<file path="src/rtl/pacessor_pkg.sv">
// Shared definitions for the run-control / program-load sequencer and its program memory.
package pacessor_pkg;

    localparam int ADDR_W = 6;
    localparam int INST_W = 32;
    localparam logic [7:0] BR_OPCODE = 8'h20;

    typedef enum logic [2:0] {
        ST_IDLE = 3'd0,
        ST_LOAD = 3'd1,
        ST_BOOT = 3'd2,
        ST_RUN  = 3'd3,
        ST_HALT = 3'd4,
        ST_STEP = 3'd5
    } seq_state_e;

    // Unconditional branch to the current fetch address: the PC holds and nothing is written back.
    function automatic logic [INST_W-1:0] branch_to_self(input logic [ADDR_W-1:0] pc);
        return {BR_OPCODE, 2'b00, pc, 16'h0000};
    endfunction

endpackage

</file>
<file path="src/rtl/prog_ram.sv">
// Byte-wide program memory: one synchronous write port and a 4-byte wrapping combinational read port.
module prog_ram
    import pacessor_pkg::*;
#(
    parameter int MEM_DEPTH = 64
) (
    input  logic              clk,
    input  logic              we,
    input  logic [ADDR_W-1:0] waddr,
    input  logic [7:0]        wdata,
    input  logic [ADDR_W-1:0] raddr,
    output logic [INST_W-1:0] rdata
);

    logic [7:0]        mem_r [MEM_DEPTH];
    logic [ADDR_W-1:0] raddr1_s;
    logic [ADDR_W-1:0] raddr2_s;
    logic [ADDR_W-1:0] raddr3_s;

    // Byte write; contents are deliberately not reset so a reboot can rerun the last program.
    always_ff @(posedge clk) begin
        if (we) begin
            mem_r[waddr] <= wdata;
        end
    end

    // Big-endian word fetch; the address adds wrap naturally in ADDR_W bits.
    always_comb begin
        raddr1_s = raddr + ADDR_W'(1);
        raddr2_s = raddr + ADDR_W'(2);
        raddr3_s = raddr + ADDR_W'(3);
        rdata    = {mem_r[raddr], mem_r[raddr1_s], mem_r[raddr2_s], mem_r[raddr3_s]};
    end

endmodule

</file>
<file path="src/rtl/prog_sequencer.sv">
// Run-control and program-load controller: loads program memory from a byte stream, sequences core
// reset, and implements halt/single-step by injecting a branch-to-self instead of gating the clock.
module prog_sequencer
    import pacessor_pkg::*;
#(
    parameter int MEM_DEPTH    = 64,
    parameter int BOOT_RST_CYC = 2
) (
    input  logic              clk,
    input  logic              rst_master_n,
    input  logic              ld_start,
    input  logic [6:0]        ld_len,
    input  logic [7:0]        ld_data,
    input  logic              ld_valid,
    output logic              ld_ready,
    input  logic              run,
    input  logic              step,
    input  logic [ADDR_W-1:0] add_o,
    output logic [INST_W-1:0] inst,
    output logic              core_rst,
    output logic [2:0]        state_o
);

    localparam int BC_W = $clog2(BOOT_RST_CYC + 1);

    seq_state_e        state_r;
    seq_state_e        next_state_s;
    logic [ADDR_W-1:0] cnt_r;
    logic [ADDR_W-1:0] len_m1_r;
    logic [BC_W-1:0]   boot_cnt_r;
    logic              core_rst_r;
    logic              ld_ready_r;
    logic              wr_en_s;
    logic              load_done_s;
    logic              boot_done_s;
    logic [INST_W-1:0] ram_word_s;

    // A byte arriving alongside ld_start is dropped: the restart takes precedence.
    assign wr_en_s     = (state_r == ST_LOAD) && ld_valid && ld_ready_r && !ld_start;
    assign load_done_s = wr_en_s && (cnt_r == len_m1_r);
    assign boot_done_s = (state_r == ST_BOOT) && (boot_cnt_r == BC_W'(BOOT_RST_CYC - 1));

    // Next-state selection; ld_start overrides every state.
    always_comb begin
        next_state_s = state_r;
        if (ld_start) begin
            next_state_s = ST_LOAD;
        end else begin
            case (state_r)
                ST_IDLE: next_state_s = run ? ST_BOOT : ST_IDLE;
                ST_LOAD: next_state_s = load_done_s ? ST_BOOT : ST_LOAD;
                ST_BOOT: begin
                    if (boot_done_s) begin
                        next_state_s = run ? ST_RUN : ST_HALT;
                    end else begin
                        next_state_s = ST_BOOT;
                    end
                end
                ST_RUN:  next_state_s = run ? ST_RUN : ST_HALT;
                ST_HALT: begin
                    if (run) begin
                        next_state_s = ST_RUN;
                    end else if (step) begin
                        next_state_s = ST_STEP;
                    end else begin
                        next_state_s = ST_HALT;
                    end
                end
                ST_STEP: next_state_s = ST_HALT;
                default: next_state_s = ST_IDLE;
            endcase
        end
    end

    // State, counters and registered control outputs (decoded from the next state so they align with it).
    always_ff @(posedge clk or negedge rst_master_n) begin
        if (!rst_master_n) begin
            state_r    <= ST_IDLE;
            cnt_r      <= {ADDR_W{1'b0}};
            len_m1_r   <= {ADDR_W{1'b0}};
            boot_cnt_r <= {BC_W{1'b0}};
            core_rst_r <= 1'b1;
            ld_ready_r <= 1'b0;
        end else begin
            state_r    <= next_state_s;
            core_rst_r <= !((next_state_s == ST_RUN) || (next_state_s == ST_HALT) ||
                            (next_state_s == ST_STEP));
            ld_ready_r <= (next_state_s == ST_LOAD);
            // ld_len of 0 truncates to a last index of 63, i.e. a full 64-byte load.
            if (ld_start) begin
                cnt_r    <= {ADDR_W{1'b0}};
                len_m1_r <= ADDR_W'(ld_len - 7'd1);
            end else if (load_done_s) begin
                cnt_r    <= {ADDR_W{1'b0}};
                len_m1_r <= len_m1_r;
            end else if (wr_en_s) begin
                cnt_r    <= cnt_r + ADDR_W'(1);
                len_m1_r <= len_m1_r;
            end else begin
                cnt_r    <= cnt_r;
                len_m1_r <= len_m1_r;
            end
            if ((state_r == ST_BOOT) && !boot_done_s && !ld_start) begin
                boot_cnt_r <= boot_cnt_r + BC_W'(1);
            end else begin
                boot_cnt_r <= {BC_W{1'b0}};
            end
        end
    end

    prog_ram #(
        .MEM_DEPTH (MEM_DEPTH)
    ) u_prog_ram (
        .clk   (clk),
        .we    (wr_en_s),
        .waddr (cnt_r),
        .wdata (ld_data),
        .raddr (add_o),
        .rdata (ram_word_s)
    );

    // Instruction mux: the real fetch path is combinational from add_o so the core sees no extra latency.
    always_comb begin
        case (state_r)
            ST_RUN, ST_STEP: inst = ram_word_s;
            ST_HALT:         inst = branch_to_self(add_o);
            default:         inst = {INST_W{1'b0}};
        endcase
    end

    assign ld_ready = ld_ready_r;
    assign core_rst = core_rst_r;
    assign state_o  = state_r;

endmodule

</file>
<file path="config.mk">
export PLATFORM = asap7
export DESIGN_NAME = prog_sequencer
export DESIGN_NICKNAME = d
export VERILOG_FILES = /design/src/rtl/pacessor_pkg.sv /design/src/rtl/prog_ram.sv /design/src/rtl/prog_sequencer.sv
export SDC_FILE = /design/constraint.sdc
export NUM_CORES = 1
export LEC_CHECK = 0
export ABC_AREA = 1
export BUFFER_PORTS_ARGS = -buffer_cell BUFx2_ASAP7_75t_R
export CAP_MARGIN = 20
export CORE_MARGIN = 0.75
export CORE_UTILIZATION = 35
export CORNER = TC
export DETAILED_ROUTE_END_ITERATION = 10
export HOLD_SLACK_MARGIN = 6.0
export SLEW_MARGIN = 10
export SYNTH_ARGS = -nofsm -noshare
export SYNTH_HDL_FRONTEND = slang
export SYNTH_SLANG_ARGS = --single-unit
export TNS_END_PERCENT = 20
</file>
<file path="constraint.sdc">
# times in ps, capacitances in fF
create_clock -name clk -period 470 [get_ports clk]
set_input_delay 47 -clock clk [delete_from_list [all_inputs] [get_ports clk]]
set_output_delay 47 -clock clk [all_outputs]
set_load 1 [all_outputs]
</file>
# ---- Yosys cells after proc, flatten, opt, wreduce, memory -nomap -nowiden
# Memory sizes are Yosys's and may differ from the RTL's.
# Index checks and enable logic that the tools add are counted.
dict set report word_totals {
  ramBits 512
  mem_count 1
  input_bits 27
  output_inout_bits 37
  word_cells 54
  regBits 19
}
# memory words word_bits rd rd_clocked_by_memory_dff wr line_no
set mem_list {}
lappend mem_list {u_prog_ram.mem_r 64 8 4 0 1 prog_ram.sv:15} ;# logic [7:0] mem_r [MEM_DEPTH];
dict set report classes {
  muxes 15
  reduce_logical 15
  eq_ne 11
  addsub 6
}
# op count
set op_table {}
lappend op_table {{one-hot mux 32 bit (2 select lines)} 1}
lappend op_table {{2-to-1 mux 6 bit} 3}
lappend op_table {{one-hot mux 3 bit (6 select lines)} 1}
lappend op_table {{adder 6 x 1 -> 6 bit, second input constant} 2}
lappend op_table {{adder 6 x 2 -> 6 bit, second input constant} 2}
lappend op_table {{== test 3 bit, second input constant} 4}
lappend op_table {{2-to-1 mux 3 bit} 4}
lappend op_table {{== test 3 x 2 -> 1 bit, second input constant} 3}
lappend op_table {{logical AND 1 bit} 7}
lappend op_table {{== test 3 x 1 -> 1 bit, second input constant} 2}
lappend op_table {{== test 6 bit} 1}
lappend op_table {{2-to-1 mux 2 bit} 3}
lappend op_table {{subtractor 6 x 1 -> 6 bit, second input constant} 1}
lappend op_table {{logical NOT 1 bit} 3}
lappend op_table {{logical NOT 3 bit} 1}
lappend op_table {{2-to-1 mux 1 bit} 3}
lappend op_table {{nonzero test 3 bit} 1}
lappend op_table {{adder 2 x 1 -> 2 bit, second input constant} 1}
lappend op_table {{== test 2 x 1 -> 1 bit, second input constant} 1}
lappend op_table {{logical OR 1 bit} 2}
lappend op_table {{OR reduction 2 bit} 1}

# ---- Longest topological paths before layout
# Gate-level depths: netlist of the first run.
dict set report logic_depth {
  word_depth 12
  depth_mapped 13
  ltp_nobuf 10
}

# ---- Modules after synthesis
# Synthesis of the first run repeated with hierarchy kept, for this count alone.
dict set report unflattened {
  cells_unflattened 5365
  area_unflattened_um2 617.419
}
# mod cells_per_inst n_inst area_each_um2
set modules_own_cells {}
lappend modules_own_cells {prog_ram 5185 1 594.631}
lappend modules_own_cells {prog_sequencer 180 1 22.789}

# ---- Worst setup path before layout of the first run
# No wires, ideal clock.
dict set report synth_timing {
  path_type {flip-flop to flip-flop}
  startpoint {register state_r[0], in the netlist state_o[0]}
  endpoint {memory u_prog_ram.mem_r[33][6]}
  stages_incl_launch_ff 12
  synth_period_minus_slack_ps 336.3
  n_path_buf 3
  t_arrival_ps 314.7
  slack_ps 133.7
  required_ps 448.4
  path_cell_list {DFFASRHQNx1 -> INVx4 -> AND3x4 -> AND4x1 -> BUFx6f -> NAND2x2 -> OR3x1 -> BUFx6f -> NOR2x2 -> BUFx6f -> NAND2x1 -> OAI21x1}
}
dict set report synth_via {
  elab_chain_len 6
}
# item line_no
set synth_rtl {}
lappend synth_rtl {{start, declared} prog_sequencer.sv:26} ;# seq_state_e state_r;
lappend synth_rtl {{start signal, assigned} prog_sequencer.sv:85} ;# state_r <= next_state_s;
lappend synth_rtl {{== test 3 x 1 -> 1 bit} prog_sequencer.sv:39} ;# assign wr_en_s = (state_r == ST_LOAD) && ld_valid && ld_ready_r && !ld_start;
lappend synth_rtl {{logical AND 1 bit (3 in a row)} prog_sequencer.sv:39}
lappend synth_rtl {{2-to-1 mux 1 bit} prog_ram.sv:22} ;# if (we) begin
lappend synth_rtl {{2-to-1 mux 1 bit (implied by the code)} prog_ram.sv:23} ;# mem_r[waddr] <= wdata;
lappend synth_rtl {{end, declared} prog_ram.sv:15}
# No other way between the ends.

# ---- Worst setup path after layout of the first run
dict set report layout_timing {
  startpoint {input port add_o[1]}
  endpoint {output port inst[0]}
}
dict set report layout_via {
  elab_chain_len 3
}
# item line_no
set layout_rtl {}
lappend layout_rtl {{start, declared} prog_sequencer.sv:18} ;# input logic [ADDR_W-1:0] add_o,
lappend layout_rtl {{adder 6 x 2 -> 6 bit} prog_ram.sv:31} ;# raddr3_s = raddr + ADDR_W'(3);
lappend layout_rtl {{memory read (64 x 8 bit)} --}
lappend layout_rtl {{one-hot mux 32 bit (2 select lines)} prog_sequencer.sv:124} ;# case (state_r)
lappend layout_rtl {{end, declared} prog_sequencer.sv:19} ;# output logic [INST_W-1:0] inst,
# No other way between the ends.

==> flow_summary.ini, run 1 <==
[outcome]
status = finished clean

[detailed_routing]
wl_mm = 17.3
via_per_inst = 8.08
first_iter_violations = 851
ant_nets = 0
drc_errors = 0
drtPass1Iterations = 6
wire_per_inst_um = 3.10
num_vias = 45133

[worst_setup_path]
cpPeakStageDelay_ps = 53
reg2reg_slack_ps = 40
r2r-start = state_o[0]
r2r_cells = 9
worstPathMaxFanout = 52
start_kind = input pin
endpoint_kind = output port
cp_slowest_cell = AND2x2
r2r_end = u_prog_ram.mem_r[29][3]
worstPathArrival_ps = 422
criticalPathCategory = input pin to output port
critPathRequiredTime_ps = 423
path_cells = BUFx2 > BUFx3 > XNOR2x2 > BUFx6f > AND2x2 > AOI211x1 > OAI21x1 > AOI21x1 > OAI21x1 > AOI21x1 > BUFx2

[sta]
fin_setup_tns_ps = 0
fin_skew_ps = 9.67
fin_crit_ps = 469
rsz0062_at_grt = yes
setup_ws_ps = 1.01
worst_pin_slew_ps = 245
relSlewSlack = 0.234
slew_violations = 0
finalCritPeriodShare = 0.998
setup_violations = 0
max_freq_mhz = 2130
hold_viol_final = 0

[grt]
grt_first_pass_wirelength_mm = 24.5
grt_usage = 0.108
grt_max_degree = 54
m2_usage = 0.252
use_m3 = 0.218
grt_overflow = 0
grt.m4_usage = 0.0355
first_global_vias = 38326
busiest_layer = M2

[worst_hold_path]
worstHoldEndpoint = u_prog_ram.mem_r[16][1]
hp-class = input pin to flip-flop
min-delay-start = ld_data[1]
min_delay_path_depth = 3

[place]
dpl_cell_area_um2 = 612
gp_congestion = 0.616
pre_cts_ws_ps = 23.0
port_buffers = 62
hpwl_mm = 12.9
placedCellCount = 5489

[synthesis]
synth_area_leader_cell = DFFHQNx1
yosysTopAreaCellShare = 0.243
netlist_area_um2 = 615
synth_area_leaders = DFFHQNx1, OAI21x1, NAND2x1
synth_top_flop_cell = DFFHQNx1
synth_seq_cells = 531
avgSynthCellArea_um2 = 0.117
ys_types = 44
yosys_warnings = 1
syn-instance-count = 5242
ys_async_sr_fraction = 0.0358
ys_seq_area_frac = 0.255

[layout]
utilization = 0.362
finalNonFillerCells = 5584
fillers = 8522
area_growth_syn_to_layout_pct = 2.53
design_area_um2 = 630
multi_input_area_um2 = 400
layout.nets = 5200
regArea_um2 = 157
drive_above_1_share = 0.132
antenna_cells = 0

[floorplan]
die_w_um = 43.4
start_util = 0.353
die_h_um = 43.4
ios = 64
coreArea_um2 = 1740
rows = 154
fp.dieArea_um2 = 1880

[clock_tree]
cts_tree = done
cts.htree.levels = 2
clock-sinks = 531
cts_buffer_depth = 3
root_buffer = BUFx8
worstSkewPairLatency_ps = 100
clk_pin_slew_worst_paths_ps = 17
cts-buffers-inserted = 35
post-cts-setup-buffers = 0

[power_and_ir_drop]
peakVddDrop_mv = 2.61
leakagePower_uw = 0.565
power_density_nw_per_um2 = 6040

[job]
maxCapViolCount = 0
[cell type report]
cell class | instances | share of cell area
clock inverters | 8 | 0.00141
repair buffers | 310 | 0.0512
tie cells | 19 | 0.00132
well taps | 386 | 0.0179
inverters | 307 | 0.0220
multi-input cells | 3969 | 0.635
clock buffers | 54 | 0.0229
flip-flops and latches | 531 | 0.248
[metal layers]
metal | part of all wire | routed length, µm
M2 | 0.37 | 6470
M3 | 0.48 | 8320
M4 | 0.12 | 2100
M5 | 0.024 | 410
M6 | 0.00046 | 8
M7 | 0 | 0
[state kept, by name (all words and copies together), names as in the netlist]
name,cells
u_prog_ram.mem_r,512
cnt_r,6
len_m1_r,6
state_o,3
boot_cnt_r,2
core_rst,1
ld_ready,1
[worst max-delay path by stage]
stage	from	to	slack [ps]	depth (start not counted)
2_1_floorplan	state_o[0]	u_prog_ram.mem_r[33][6]	134	11
3_3_place_gp	add_o[0]	inst[5]	20	11
3_5_place_dp	add_o[0]	inst[5]	23	11
4_1_cts	state_o[2]	inst[8]	10	10
5_1_grt	add_o[0]	inst[1]	-0.1	11
6_report	add_o[1]	inst[0]	1	11
[cell usage after synthesis (2+ instances only)]
cell type,n
OR2x2,4
AO22x1,27
DFFASRHQNx1,19
NAND3x1,14
OA21x2,37
AND3x1,100
OAI21x1,1053
AO21x1,364
BUFx6f,33
AOI221x1,2
AOI22x1,29
AND5x1,2
AND4x1,22
NOR2x1,571
NAND2x2,10
AND2x2,158
BUFx3,85
NAND2x1,1167
AOI21x1,209
BUFx4,4
NOR2x2,65
AOI211x1,54
AO221x1,2
BUFx2,263
BUFx5,2
OR3x1,50
INVx2,9
NOR3x1,5
DFFHQNx1,512
INVx4,2
BUFx12f,46
INVx1,294
XOR2x2,17
[power breakdown]
part | switching [µW] | internal (µW)
Sequential | 62.4 | 1430
Combinational | 740 | 393
Clock | 533 | 650
[placed cells by master (no fill, tap or decap), types with 88 or more instances in the layout]
cell type,count
NAND2x1,1167
OAI21x1,1053
NOR2x1,570
DFFHQNx1,512
AO21x1,364
INVx1,291
AOI21x1,209
AND2x2,158
BUFx3,141
AND3x1,100
BUFx2,88
[cell families after synthesis]
group / after synthesis / synth area share
xor+xnor: 18 / 0.00470
other cells: 1 / 0.0000712
buf+inv: 741 / 0.0943
compound gates: 1780 / 0.327
simple gates: 2171 / 0.319
flops: 531 / 0.255
[stage by stage]
| stage | hold WS (ps) | total power, µW |
|---|---|---|
| after floorplan | 20.3 | 2450 |
| after global placement | 51.4 | 2640 |
| after detailed placement | 51.8 | 2650 |
| after CTS | 6.08 | 3810 |
| after global routing | 12.4 | 3900 |
| final | 18.1 | 3810 |
[worst max-delay path: cells and delay by family]
| family | cells | cell delay [ps] |
|---|---|---|
| buffers and inverters | 4 | 119 |
| and+or+nand+nor | 1 | 53 |
| AOI/OAI and AO/OA | 5 | 101 |
| xor gates and xnor gates | 1 | 50 |
[timing repair]
action	4_1_cts	5_1_grt
hold endpoints to repair	42	0
endpoints found under the setup margin	9	7
pin swaps	0	1
gates resized for setup	1	2
hold buffers	33	0
Power figures use the tool's default switching activity.
==> run 2: changes to the inputs <==
Settings changed: REMOVE_ABC_BUFFERS set to 1.
==> run 2 against run 1 <==
  * The flow now finishes with violations (negative setup slack)
  * Clock power is essentially flat
  * Worst hold slack is essentially flat
  * Clock skew shrank 0.34 ps
  * Clock-buffer cell count shrank 1
  * Highest routed layer unchanged
==> flow_summary.ini, run 2 (synthesis results as in run 1) <==
[worst_setup_path]
criticalPathCategory = input pin to output port
worstPathMaxFanout = 45
r2r_end = u_prog_ram.mem_r[17][5]
reg2reg_slack_ps = 23
r2r_cells = 8
r2r-start = state_o[0]
cp_slowest_cell = XOR2x2
worstPathArrival_ps = 432
cp_common_cell = OAI21x1
crit_path_start = add_o[0]
critPathRequiredTime_ps = 423
path_cells = BUFx12f > XOR2x2 > BUFx3 > BUFx16f > NOR2x2 > OAI21x1 > AOI21x1 > OAI21x1 > AOI21x1 > NOR2x1 > OAI21x1 > BUFx2
endpoint_kind = output port
cpPeakStageDelay_ps = 77
start_kind = input pin

[layout]
regMostFlops = u_prog_ram.mem_r
top_regs = u_prog_ram.mem_r: 512 flops, cnt_r: 6 flops, len_m1_r: 6 flops
finalNonFillerCells = 5586
fillers = 8352
design_area_um2 = 635
area_growth_syn_to_layout_pct = 3.31
utilization = 0.365
antenna_cells = 0
final_common_cell = NAND2x1
drive_above_1_share = 0.136
layout.nets = 5202
final_cell_mix = NAND2x1, OAI21x1, NOR2x1, DFFHQNx1, AO21x1
largest_reg_flops = 512

[detailed_routing]
first_iter_violations = 726
dr_wl_m4_mm = 1.66
drtPass1Iterations = 4
wl_mm = 16.9
via_per_inst = 8.06
wl_m2_mm = 6.54
ant_nets = 0
drc_errors = 0
wire_per_inst_um = 3.03
dr_wl_m3_mm = 8.26
num_vias = 45009

[floorplan]
fp.dieArea_um2 = 1880
coreArea_um2 = 1740
die_w_um = 43.4
ios = 64
start_util = 0.353
rows = 154
die_h_um = 43.4

[clock_tree]
cts-buffers-inserted = 35
cts.htree.levels = 2
worstSkewPairLatency_ps = 99
root_buffer = BUFx8
clk_pin_slew_worst_paths_ps = 17
cts_buffer_depth = 3
clock-sinks = 531
cts_tree = done

[place]
dpl_cell_area_um2 = 610
hpwl_mm = 12.5
pre_cts_ws_ps = 0.714
gp_congestion = 0.624
placedCellCount = 5471
port_buffers = 62

[sta]
rsz0062_at_grt = yes
worst_pin_slew_ps = 280
setup_ws_ps = -9.04
max_freq_mhz = 2090
fin_crit_ps = 479
hold_viol_final = 0
fin_skew_ps = 9.32
slew_violations = 0
setup_violations = 6
relSlewSlack = 0.124
finalCritPeriodShare = 1.02

[job]
maxCapViolCount = 0

[grt]
first_global_vias = 37971
grt_overflow = 0
grt_usage = 0.105
grt_max_degree = 74
grt_first_pass_wirelength_mm = 24.0

[worst_hold_path]
min_delay_path_depth = 4
hp-class = input pin to flip-flop
min-delay-start = ld_data[4]
worstHoldEndpoint = u_prog_ram.mem_r[59][4]

[power_and_ir_drop]
leakagePower_uw = 0.571
peakVddDrop_mv = 3.21
power_density_nw_per_um2 = 6040

[outcome]
status = finished with violations
violations = negative setup slack
-- run 2: changes by cell type in the layout (fill, tap and decap cells not counted), moves of 5 or more --
cell and change:
NAND2x2 +6, BUFx3 -20, NOR2x1 -16, BUFx12f +11, NOR2x2 +16, BUFx4f +5
NAND2x1 -6, BUFx6f -5
-- run 2: report_power, final --
part           leakage [µW]  switching (µW)  internal [µW]
Combinational         0.435             733            405
Clock                0.0240             539            668
Sequential            0.112            63.0           1430
Total                 0.571            1330           2500
-- run 2: what timing repair did --
item | in CTS | in global routing
endpoints found under the hold margin | 71 | 0
gates resized for setup | 0 | 81
setup endpoints to repair | 0 | 28
setup buffers | 0 | 10
hold buffers | 38 | 0
-- run 2: how the worst max path moves through the flow --
| stage | endpoint | slack, ps | cells past startpoint |
|---|---|---|---|
| 2_1_floorplan | inst[6] | -780 | 9 |
| 3_3_place_gp | inst[17] | -2 | 11 |
| 3_5_place_dp | inst[17] | 0.7 | 11 |
| 4_1_cts | inst[17] | 1 | 11 |
| 5_1_grt | inst[17] | -17 | 12 |
| 6_report | inst[17] | -9 | 12 |
-- run 2: stage by stage --
stage | total power, µW | hold WS (ps) | setup TNS [ps]
after detailed placement | 2630 | 52.0 | 0
final | 3840 | 18.1 | -18.5
after global routing | 3930 | 11.6 | -99.6
after floorplan | 2440 | 20.3 | -13660
after global placement | 2620 | 51.6 | -3.25
after CTS | 3810 | 7.17 | 0
-- run 2: worst max-delay path: cells and delay by family --
family | cells | cell delay (ps)
buf+inv | 4 | 100
simple gates | 2 | 41
compound gates | 5 | 99
xor+xnor | 1 | 77
-- run 2: layer usage --
layer,up-vias,GRT usage,part of all wire
M6,0,0,0.00030
M4,221,0.0236,0.098
M7,-,0,0
M3,2364,0.214,0.49
M2,25438,0.251,0.39
M1,16980,-,-
M5,6,0.0198,0.028
-- run 2: layout make-up --
cell class | count | area [µm²] | share of cell area
Clock buffer | 53 | 14.7 | 0.0231
Multi-Input combinational cell | 3969 | 402 | 0.632
Clock inverter | 9 | 1.55 | 0.00243
Timing Repair Buffer | 312 | 34.7 | 0.0546
Sequential cell | 531 | 157 | 0.246
Tap cell | 386 | 11.3 | 0.0177
Inverter | 307 | 14.0 | 0.0220
Tie cell | 19 | 0.831 | 0.00131
